**config.mk**
```make
export PLATFORM = ihp-sg13g2
export DESIGN_NAME = score_bcd_counter
export DESIGN_NICKNAME = d
export VERILOG_FILES = /design/src/rtl/score_bcd_counter.sv
export SDC_FILE = /design/constraint.sdc
export NUM_CORES = 1
export LEC_CHECK = 0
export ABC_CLOCK_PERIOD_IN_PS = 2550
export BUFFER_PORTS_ARGS = -buffer_cell sg13g2_buf_4
export CORE_UTILIZATION = 50
export CTS_CLUSTER_SIZE = 8
export DETAILED_ROUTE_END_ITERATION = 10
export GPL_ROUTABILITY_DRIVEN = 0
export PLACE_DENSITY = 0.77
export SYNTH_ARGS = -nofsm -noshare
export SYNTH_HDL_FRONTEND = slang
export SYNTH_SLANG_ARGS = --single-unit
export TNS_END_PERCENT = 50
```
**constraint.sdc**
```tcl
create_clock -name clk -period 2.55 [get_ports clk]
set_input_delay 0.51 -clock clk [delete_from_list [all_inputs] [get_ports clk]]
set_output_delay 0.51 -clock clk [all_outputs]
set_load 0.03 [all_outputs]
```
**src/rtl/score_bcd_counter.sv**
```systemverilog
// Packed-BCD game score counter with frame-tick divider, bonus add and wrap/saturate.
// Ports: clk, rst_n, game_start/over/tick, bonus_valid/val in; score, high_score, new_high, active, overflow out.
// Optional: define SCORE_HIGH_SCORE_EN to track the session high score.
module score_bcd_counter #(
  parameter int DIGITS   = 4,
  parameter int TICK_DIV = 1,
  parameter int WRAP     = 0
) (
  input  logic                  clk,
  input  logic                  rst_n,
  input  logic                  game_start,
  input  logic                  game_over,
  input  logic                  game_tick,
  input  logic                  bonus_valid,
  input  logic [3:0]            bonus_val,
  output logic [4*DIGITS-1:0]   score,
  output logic [4*DIGITS-1:0]   high_score,
  output logic                  new_high,
  output logic                  active,
  output logic                  overflow
);

  localparam int              W       = 4 * DIGITS;
  localparam logic [7:0]      DIV_MAX = 8'(TICK_DIV - 1);
  localparam logic [W-1:0]    ALL9    = {DIGITS{4'h9}};

  typedef enum logic [1:0] {
    IDLE,
    RUN,
    OVER
  } state_t;

  state_t         state_q;
  logic [W-1:0]   score_q;
  logic [W-1:0]   sum_d;
  logic [W-1:0]   score_d;
  logic [7:0]     div_q;
  logic           ovf_q;
  logic           point_inc;
  logic           cout_d;
  logic [3:0]     bonus_eff;
  logic [3:0]     delta;
  logic [3:0]     cy;
  logic [4:0]     dsum;

  assign point_inc = game_tick && (div_q == DIV_MAX);
  assign bonus_eff = (bonus_val > 4'd9) ? 4'd9 : bonus_val;
  assign delta     = {3'b000, point_inc}
                   + (bonus_valid ? bonus_eff : 4'd0);

  // Delta (0..10) enters digit 0; after that only a 0/1 carry ripples.
  // Subtracting 10 in 4-bit arithmetic also fixes sums 16..19.
  always_comb begin
    sum_d = score_q;
    cy    = delta;
    dsum  = '0;
    for (int i = 0; i < DIGITS; i++) begin
      dsum = {1'b0, score_q[4*i+:4]} + {1'b0, cy};
      if (dsum > 5'd9) begin
        sum_d[4*i+:4] = dsum[3:0] - 4'd10;
        cy            = 4'd1;
      end else begin
        sum_d[4*i+:4] = dsum[3:0];
        cy            = 4'd0;
      end
    end
    cout_d  = cy[0];
    score_d = (cout_d && (WRAP == 0)) ? ALL9 : sum_d;
  end

`ifdef SCORE_HIGH_SCORE_EN
  logic [W-1:0] hs_q;
  logic         nh_q;
  assign high_score = hs_q;
  assign new_high   = nh_q;
`else
  assign high_score = '0;
  assign new_high   = 1'b0;
`endif

  always_ff @(posedge clk or negedge rst_n) begin
    if (!rst_n) begin
      state_q <= IDLE;
      score_q <= '0;
      div_q   <= '0;
      ovf_q   <= 1'b0;
`ifdef SCORE_HIGH_SCORE_EN
      hs_q    <= '0;
      nh_q    <= 1'b0;
`endif
    end else begin
`ifdef SCORE_HIGH_SCORE_EN
      nh_q <= 1'b0;
`endif
      if (game_start) begin
        state_q <= RUN;
        score_q <= '0;
        div_q   <= '0;
        ovf_q   <= 1'b0;
      end else if (state_q == RUN) begin
        if (game_tick) begin
          div_q <= point_inc ? 8'd0 : div_q + 8'd1;
        end
        score_q <= score_d;
        if (cout_d) begin
          ovf_q <= 1'b1;
        end
        if (game_over) begin
          state_q <= OVER;
`ifdef SCORE_HIGH_SCORE_EN
          // Valid packed BCD orders like binary: MSD-first compare.
          if (score_d > hs_q) begin
            hs_q <= score_d;
            nh_q <= 1'b1;
          end
`endif
        end
      end
    end
  end

  assign score    = score_q;
  assign active   = (state_q == RUN);
  assign overflow = ovf_q;

endmodule

```
==> flow_summary.ini, run 1 <==
[place]
dp.final_hpwl_um = 6090
buffer_ports.inserted = 27
area_after_dpl_mm2 = 0.00434

[clocking]
worst_setup_hold_path_clk_slew_ps = 50
cts_tree = done
master_cell_of_the_clock_root_buffer = sg13g2_buf_4
clock_tree.buffer_depth = 2
clock_sinks = 27
cts-buffers-inserted = 5
clk-insertion-delay-late_ps = 200
h_tree_lvl_count = 2

[drt]
first_iter_violations = 96
post_drt_via_cell_ratio = 6.38
detailedRoute.firstPassIterationCount = 4
dr_total_vias = 2195
routed_wl_um = 7680
route.antenna.remaining_nets = 0
drc = 0
wl_per_cell_um = 22.3

[status]
outcome = complete, no violations

[worst_setup_path]
r2r-end = score[4]
critical-path-max-stage-delay_ps = 270
critical_path_peak_fanout = 8
timing.critical_path.mode_cell = sg13g2_a221oi_1
critical_path_class = in -> reg
crit_path_start_kind = primary input
source_of_the_worst_register_to_register_timing_path = div_q[1]
critPathCaptureType = flop
regToRegSetupSlack_ps = 340
timing.critical_path.from = game_tick
worst-path-buf-inv = 3
crit_required_ps = 2600
critical_path.top_delay_family = compound AO/OA/AOI/OAI gates
cpMaxStageDelayCell = sg13g2_and4_2
crit_arrival_ps = 2350
worst-r2r-cell-count = 12
crit_chain = buf_4 -> nor2b_1 -> and4_2 -> o21ai_1 -> a221oi_1 -> buf_2 -> a221oi_1 -> a221oi_1 -> o21ai_1 -> nand2_2 -> buf_2 -> o21ai_1 -> a221oi_1

[sta]
hold_viol_final = 0
final.period_utilization_pct = 90.0
maxSlewHeadroom_pct = 87.2
clock-skew-final_ps = 5.67
achievable_frequency_mhz = 436
timing.final.setup_violations = 0
fin_worst_hold_slack_ps = 299
slew_viol_final = 0
period_minus_slack_ps = 2290
fanout_violations = 0
grt_setup_unrepaired = false
timing_worst_slew_pin_value_ps = 321

[grt]
first_pass_grt_wire_length_um = 12600
antenna_found_initial = 0
overflow_left_after_global_routing = 0
grt.total_usage_pct = 6.96
grt_pass1_vias = 2178
grt_max_degree = 9

[hold_path]
hold_end = state_q[1]
hold-path-cell-count = 2
min_from = state_q[1]
hold_class = reg -> reg

[finish]
final_layout_size_suffix_gt1_share_pct = 11.9
final_design_area_no_fill_mm2 = 0.00443
finalNetCount = 355
area_delta_synth_final_pct = 12.2
antennaDiodeCount = 0

[pwr]
cellPowerDensity_mw_per_mm2 = 221
vdd_drop_max_mv = 3.89
power_leakage_nw = 221

[synthesis]
post_synth_main_area_contributors = sg13g2_dfrbpq_1 (33%), sg13g2_o21ai_1 (6.7%), sg13g2_nor2_1 (6.2%), sg13g2_a221oi_1 (4.8%), sg13g2_buf_1 (4.4%)
synth_area_leader_cell = sg13g2_dfrbpq_1
yosys.area.top_type_share_pct = 33.5
synth_ff_type = sg13g2_dfrbpq_1
yosysSeqAreaShare_pct = 33.5
synth_top_cells_by_count = sg13g2_nor2_1 (34), sg13g2_o21ai_1 (29), sg13g2_dfrbpq_1 (27), sg13g2_inv_1 (26), sg13g2_buf_1 (24)
avgSynthCellArea_um2 = 13.0
synth_cells = 304
synth_most_common_cell = sg13g2_nor2_1
synth_seq_cells = 27
yosysWarnings = 1
synthesis.area_mm2 = 0.00395
ys_types = 33

[die]
std_cell_rows = 23
initial_utilization_pct = 51.4
die_w_um = 124
io_pins = 45
core_region_area_mm2 = 0.00768
die-height_um = 124
tapCellCount = 0
dieArea_mm2 = 0.0153

[run]
maxCapViolCount = 0
## cell type report
cell class | instances | area (um^2)
fill | 441 | 3250
inverter | 26 | 142
clock buffer | 5 | 72.6
timing repair buffer | 49 | 555
clock inverter | 1 | 5.44
sequential | 27 | 1320
multi-input combinational | 219 | 2210
tie | 17 | 123
## state kept, by name (all words and copies together), names as in the netlist
name and count:
score 16, overflow 1, state_q 2, div_q 8
## metrics by stage
| stage | setup TNS, ps | utilization (%) | power (mW) | cells | worst slack (ps) |
|---|---|---|---|---|---|
| 3_3_place_gp | 0 | 56.6 | 0.816 | 337 | 113 |
| 4_1_cts | 0 | 57.6 | 0.982 | 343 | 196 |
| 6_report | 0 | 57.7 | 0.979 | 344 | 255 |
| 2_1_floorplan | 0 | - | 0.764 | 320 | 284 |
| 5_1_grt | 0 | 57.7 | 1.02 | 344 | 36.0 |
| 3_5_place_dp | -12.3 | 56.6 | 0.818 | 337 | -8.60 |
## power by group
group	internal, mW	switching, mW	total (mW)
clock network	0.0739	0.0924	0.166
registers	0.591	0.0128	0.604
logic	0.0777	0.131	0.208
## worst reg2reg max path, delay by kind of cell (launching register included)
family / cells / stage delay [ps]
AO/OA/AOI/OAI: 7 / 1010
AND/OR/NAND/NOR: 3 / 590
buffers and inverters: 2 / 270
flip-flops: 1 / 220
## placed cells by master (no fill, tap or decap), types with 9 or more instances in the layout
cell type | netlist | routed
sg13g2_nor2_1 | 34 | 34
sg13g2_buf_4 | 3 | 32
sg13g2_o21ai_1 | 29 | 29
sg13g2_inv_1 | 26 | 27
sg13g2_dfrbpq_1 | 27 | 27
sg13g2_nand2_1 | 23 | 23
sg13g2_buf_1 | 24 | 20
sg13g2_tielo | 1 | 17
sg13g2_nor3_1 | 16 | 16
sg13g2_a221oi_1 | 13 | 13
sg13g2_a21oi_1 | 13 | 13
sg13g2_and2_1 | 11 | 11
sg13g2_nand3_1 | 9 | 9
## metal layers
metal	vias up	wire (um)	track usage, %
Metal2	1014	4080	18.4
Metal4	0	272	0
Metal1	1130	-	-
Metal3	51	3330	10.5
Metal5	-	0	0
## repair_timing
item / in CTS / in global routing
gates resized for setup: 0 / 1
setup endpoints to repair: 0 / 8
hold endpoints to repair: 0 / 0
hold buffers: 0 / 0
setup buffers: 0 / 1
## cell families (layout without fill, tap and decap cells)
logic type / after synthesis / after routing / share of synthesized area [%]
AND/OR/NAND/NOR: 133 / 133 / 30.4
AO/OA/AOI/OAI: 68 / 68 / 18.4
buffers and inverters: 57 / 81 / 10.4
flip-flops: 27 / 27 / 33.5
XOR/XNOR: 12 / 12 / 4.41
multiplexers: 6 / 6 / 2.76
other: 1 / 17 / 0.184
## worst max path at each step
stage	cells after the start	slack (ps)	end
floorplan	11	280	score[11]
global placement	11	110	score[13]
detailed placement	12	-9	score[4]
CTS	12	200	score[4]
global route	13	40	score[4]
finish	13	260	score[4]
(Power assumes the default switching activity.)
==> inputs of run 2 (changes only) <==
--- a/config.mk
+++ b/config.mk
@@ -7,6 +7,7 @@
 export LEC_CHECK = 0
 export ABC_CLOCK_PERIOD_IN_PS = 2550
 export BUFFER_PORTS_ARGS = -buffer_cell sg13g2_buf_4
+export CORE_ASPECT_RATIO = 0.9
 export CORE_UTILIZATION = 50
 export CTS_CLUSTER_SIZE = 8
 export DETAILED_ROUTE_END_ITERATION = 10
==> run 2 against run 1 <==
  * Worst setup slack got worse by 24 ps
  * Utilization increased by 2.3 points
  * Cell area hardly changed
  * First-iteration DRC count up 63%
  * Combinational power increased by 2%
  * Sequential share of layout area is essentially flat
  * Largest power group unchanged
  * Highest routed layer is now Metal5
  * Die area about the same
  * Fmax fell by 1.0%
==> flow_summary.ini, run 2 (synthesis results as in run 1) <==
[sta]
slew_viol_final = 0
final.period_utilization_pct = 90.9
grt_setup_unrepaired = false
achievable_frequency_mhz = 431
timing.final.setup_violations = 0
fin_tns_setup_ps = 0
timing_worst_slew_pin_value_ps = 312
hold_viol_final = 0
clock-skew-final_ps = 8.09
period_minus_slack_ps = 2320
fanout_violations = 0
maxSlewHeadroom_pct = 87.5

[hold_path]
hold_class = reg -> reg

[worst_setup_path]
critPathCaptureType = flop
critical_path_class = in -> reg
crit_required_ps = 2630
crit_path_start_kind = primary input
critical_path_peak_fanout = 7
crit_arrival_ps = 2400

[drt]
first_iter_violations = 156
detailedRoute.firstPassIterationCount = 4
drc = 0
wl_per_cell_um = 23.1
metal3RoutedLength_um = 3370
route.antenna.remaining_nets = 0
post_drt_via_cell_ratio = 6.38
dr_total_vias = 2201
metal4RoutedLength_um = 454
routedLengthmetal2_um = 4110
routed_wl_um = 7950

[status]
outcome = complete, no violations

[clocking]
holdBufCountCts = 0
post_cts.resized_instances = 0
master_cell_of_the_clock_root_buffer = sg13g2_buf_4
cts_tree = done
cts-buffers-inserted = 5
clock_tree.buffer_depth = 2
clk-insertion-delay-late_ps = 200
h_tree_lvl_count = 2
worst_setup_hold_path_clk_slew_ps = 50
cts_post_setup_buffers_inserted = 0
clock_sinks = 27

[finish]
final_layout_size_suffix_gt1_share_pct = 11.0
layout_commonest_cell = sg13g2_nor2_1
final.fill_count = 429
multi_input_logic_area_mm2 = 0.00221
largest_reg_flops = 16
finalNetCount = 356
area_delta_synth_final_pct = 12.3
antennaDiodeCount = 0
mostFrequentLayoutCells = sg13g2_nor2_1 (34), sg13g2_buf_4 (32), sg13g2_o21ai_1 (29)
regArea_mm2 = 0.00132

[grt]
grt.total_usage_pct = 7.22
grt_max_degree = 9
antenna_found_initial = 0
grt_pass1_vias = 2200
first_pass_grt_wire_length_um = 13000
overflow_left_after_global_routing = 0

[die]
io_pins = 45
tapCellCount = 0
std_cell_rows = 21
die_w_um = 129
initial_utilization_pct = 53.4
dieArea_mm2 = 0.0154
die-height_um = 119
core_region_area_mm2 = 0.00739

[pwr]
cellPowerDensity_mw_per_mm2 = 222
power.total_mw = 0.984
power_leakage_nw = 200
vdd_drop_max_mv = 1.92

[run]
maxCapViolCount = 0

[place]
buffer_ports.inserted = 27
dp.final_hpwl_um = 6360
run 2: layout make-up:
| cell class | count | share of cell area, % |
|---|---|---|
| Multi-Input combinational cell | 219 | 49.8 |
| Sequential cell | 27 | 29.8 |
| Timing Repair Buffer | 50 | 12.6 |
| Inverter | 26 | 3.19 |
| Tie cell | 17 | 2.78 |
| Clock buffer | 5 | 1.64 |
| Clock inverter | 1 | 0.123 |
run 2: metrics by stage:
step | instances | utilization (%) | cell area (um^2) | hold WS, ps | worst slack (ps)
6_report | 345 | 60.0 | 4430 | 294 | 231
5_1_grt | 345 | 60.0 | 4430 | 333 | 8.47
4_1_cts | 345 | 60.0 | 4430 | 298 | 262
3_5_place_dp | 339 | 58.9 | 4360 | 284 | 51.0
3_3_place_gp | 339 | 58.9 | 4360 | 281 | 79.9
2_1_floorplan | 320 | - | 4070 | 267 | 284
run 2: worst paths after layout:
| check | start | endpoint | slack, ps | cells after the start |
|---|---|---|---|---|
| max in group asynchronous | rst_n | score[7] | 1490 | 3 |
| min reg2reg | state_q[1] | state_q[1] | 290 | 2 |
| max reg2reg | div_q[0] | score[6] | 290 | 11 |
| max | game_tick | score[6] | 230 | 12 |
| min in group asynchronous | rst_n | div_q[3] | 520 | 1 |
| min | state_q[1] | state_q[1] | 290 | 2 |
run 2: metal layers:
layer / vias to the layer above / share of wire [%] / global-route usage (%)
Metal5: - / 0.26 / 0
Metal1: 1132 / - / -
Metal2: 986 / 52 / 17.8
Metal4: 2 / 5.7 / 0.548
Metal3: 81 / 42 / 11.3
run 2: worst max-delay path: stages:
cell             delay (ps)
sg13g2_buf_4             70
sg13g2_nor2b_1          120
sg13g2_and4_1           270
sg13g2_o21ai_1          110
sg13g2_a221oi_1         310
sg13g2_a22oi_1          150
sg13g2_a221oi_1         250
sg13g2_o21ai_1          120
sg13g2_buf_1            140
sg13g2_and3_1           110
sg13g2_or4_1            190
sg13g2_o21ai_1           40
run 2: power breakdown:
group          switching [mW]  internal [mW]
registers              0.0136          0.591
logic                   0.133         0.0784
clock network          0.0929         0.0739
==> inputs of run 3 (changes only) <==
--- a/config.mk
+++ b/config.mk
@@ -5,11 +5,10 @@
 export SDC_FILE = /design/constraint.sdc
 export NUM_CORES = 1
 export LEC_CHECK = 0
-export ABC_CLOCK_PERIOD_IN_PS = 2550
+export ABC_CLOCK_PERIOD_IN_PS = 2500
 export BUFFER_PORTS_ARGS = -buffer_cell sg13g2_buf_4
 export CORE_ASPECT_RATIO = 0.9
 export CORE_UTILIZATION = 50
-export CTS_CLUSTER_SIZE = 8
 export DETAILED_ROUTE_END_ITERATION = 10
 export GPL_ROUTABILITY_DRIVEN = 0
 export PLACE_DENSITY = 0.77
==> constraint.sdc (replaced) <==
create_clock -name clk -period 2.5 [get_ports clk]
set_input_delay 0.5 -clock clk [delete_from_list [all_inputs] [get_ports clk]]
set_output_delay 0.5 -clock clk [all_outputs]
set_load 0.03 [all_outputs]
==> run 3 against run 2 <==
  * Combinational power grew 4%
  * Cell area grew 0.65%
  * Critical path type unchanged
  * Utilization grew 0.39 points
  * Largest power group unchanged
  * Largest cell class unchanged
  * Register-to-register slack lost 80 ps
  * Hold slack gained 2.1 ps
==> flow_summary.ini, run 3 (synthesis results as in run 1) <==
[clocking]
post_cts.resized_instances = 0
clock_sinks = 27
clock_tree.buffer_depth = 2
clk-insertion-delay-late_ps = 200
master_cell_of_the_clock_root_buffer = sg13g2_buf_4
h_tree_lvl_count = 2
cts-buffers-inserted = 5
cts_tree = done
worst_setup_hold_path_clk_slew_ps = 50

[die]
std_cell_rows = 21
dieArea_mm2 = 0.0154
tapCellCount = 0
initial_utilization_pct = 53.4
die-height_um = 119
die_w_um = 129
io_pins = 45
core_region_area_mm2 = 0.00739

[hold_path]
hold-path-cell-count = 2
min_from = state_q[1]
hold_end = state_q[1]
hold_class = reg -> reg

[sta]
clock-skew-final_ps = 7.02
slew_viol_final = 0
grt_setup_unrepaired = false
timing.final.setup_violations = 0
setup_slack_ps = 143
achievable_frequency_mhz = 424
maxSlewHeadroom_pct = 86.9
fanout_violations = 0
period_minus_slack_ps = 2360
final.period_utilization_pct = 94.3
timing_worst_slew_pin_value_ps = 330
hold_viol_final = 0

[status]
outcome = complete, no violations

[grt]
grt_pass1_vias = 2282
grt_max_degree = 9
overflow_left_after_global_routing = 0
antenna_found_initial = 0
first_pass_grt_wire_length_um = 13500
grt.total_usage_pct = 7.42

[run]
maxCapViolCount = 0

[finish]
finalNetCount = 360
area_delta_synth_final_pct = 13.0
antennaDiodeCount = 0
final_design_area_no_fill_mm2 = 0.00446
largest_reg_flops = 16
mostFrequentLayoutCells = sg13g2_nor2_1 (34), sg13g2_buf_4 (32), sg13g2_o21ai_1 (29)
final_layout_size_suffix_gt1_share_pct = 10.9
layout_commonest_cell = sg13g2_nor2_1

[pwr]
cellPowerDensity_mw_per_mm2 = 225
power_leakage_nw = 200
vdd_drop_max_mv = 2.43

[place]
buffer_ports.inserted = 27
dp.final_hpwl_um = 6440
area_after_dpl_mm2 = 0.00439
place_worst_setup_slack_ps = -3.06

[drt]
wl_per_cell_um = 23.0
post_drt_via_cell_ratio = 6.30
route.antenna.remaining_nets = 0
first_iter_violations = 145
detailedRoute.firstPassIterationCount = 4
dr_total_vias = 2200
routed_wl_um = 8020
drc = 0

[worst_setup_path]
crit_required_ps = 2580
r2r-end = score[10]
worst-r2r-cell-count = 12
critical_path_peak_fanout = 5
regToRegSetupSlack_ps = 210
critPathCaptureType = flop
critical_path_class = in -> reg
crit_arrival_ps = 2440
source_of_the_worst_register_to_register_timing_path = div_q[1]
crit_path_start_kind = primary input
run 3: cell type report:
class / instances / area (um^2)
sequential: 27 / 1320
clock inverter: 1 / 5.44
inverter: 26 / 142
clock buffer: 5 / 72.6
timing repair buffer: 54 / 588
multi-input combinational: 219 / 2210
fill: 420 / 2930
tie: 17 / 123
run 3: per-stage QoR:
step / setup TNS (ps) / hold WS [ps] / utilization (%) / total power [mW] / cells
floorplan: 0 / 267 / - / 0.779 / 320
global placement: 0 / 286 / 59.3 / 0.838 / 343
detailed placement: -3.06 / 284 / 59.3 / 0.842 / 343
CTS: 0 / 297 / 60.4 / 1.01 / 349
global route: 0 / 322 / 60.4 / 1.05 / 349
finish: 0 / 297 / 60.4 / 1.01 / 349
run 3: worst max path at each step:
stage                 startpoint  cells after the start  slack, ps         to
floorplan              game_tick                     11        240  score[11]
finish                 game_tick                     13        140  score[10]
global route        bonus_val[0]                     14       0.02   score[7]
detailed placement     game_tick                     13         -3  score[10]
CTS                    game_tick                     13        200  score[10]
global placement       game_tick                     13         60  score[10]
run 3: repair_timing:
item / 4_1_cts / 5_1_grt
setup endpoints to repair: 0 / 1
setup buffers: 0 / 0
hold buffers: 0 / 0
run 3: power breakdown:
| group | internal [mW] | switching, mW |
|---|---|---|
| clock | 0.0753 | 0.0921 |
| combinational | 0.0808 | 0.139 |
| sequential | 0.603 | 0.0146 |
run 3: layer usage:
| layer | vias up | wire (um) | global-route usage, % | share of wire (%) |
|---|---|---|---|---|
| Metal2 | 1012 | 4390 | 18.3 | 55 |
| Metal4 | 2 | 186 | 0.183 | 2.3 |
| Metal1 | 1140 | - | - | - |
| Metal5 | - | 19 | 0 | 0.24 |
| Metal3 | 46 | 3430 | 11.9 | 43 |
run 3: worst max-delay path, cell delays in order:
cell	delay (ps)
sg13g2_buf_4	70
sg13g2_nor2b_1	120
sg13g2_and4_1	250
sg13g2_o21ai_1	120
sg13g2_buf_1	120
sg13g2_xnor2_1	180
sg13g2_buf_1	140
sg13g2_nor2_1	70
sg13g2_a221oi_1	110
sg13g2_a221oi_1	330
sg13g2_mux2_1	240
sg13g2_nor4_2	90
sg13g2_a21o_1	100
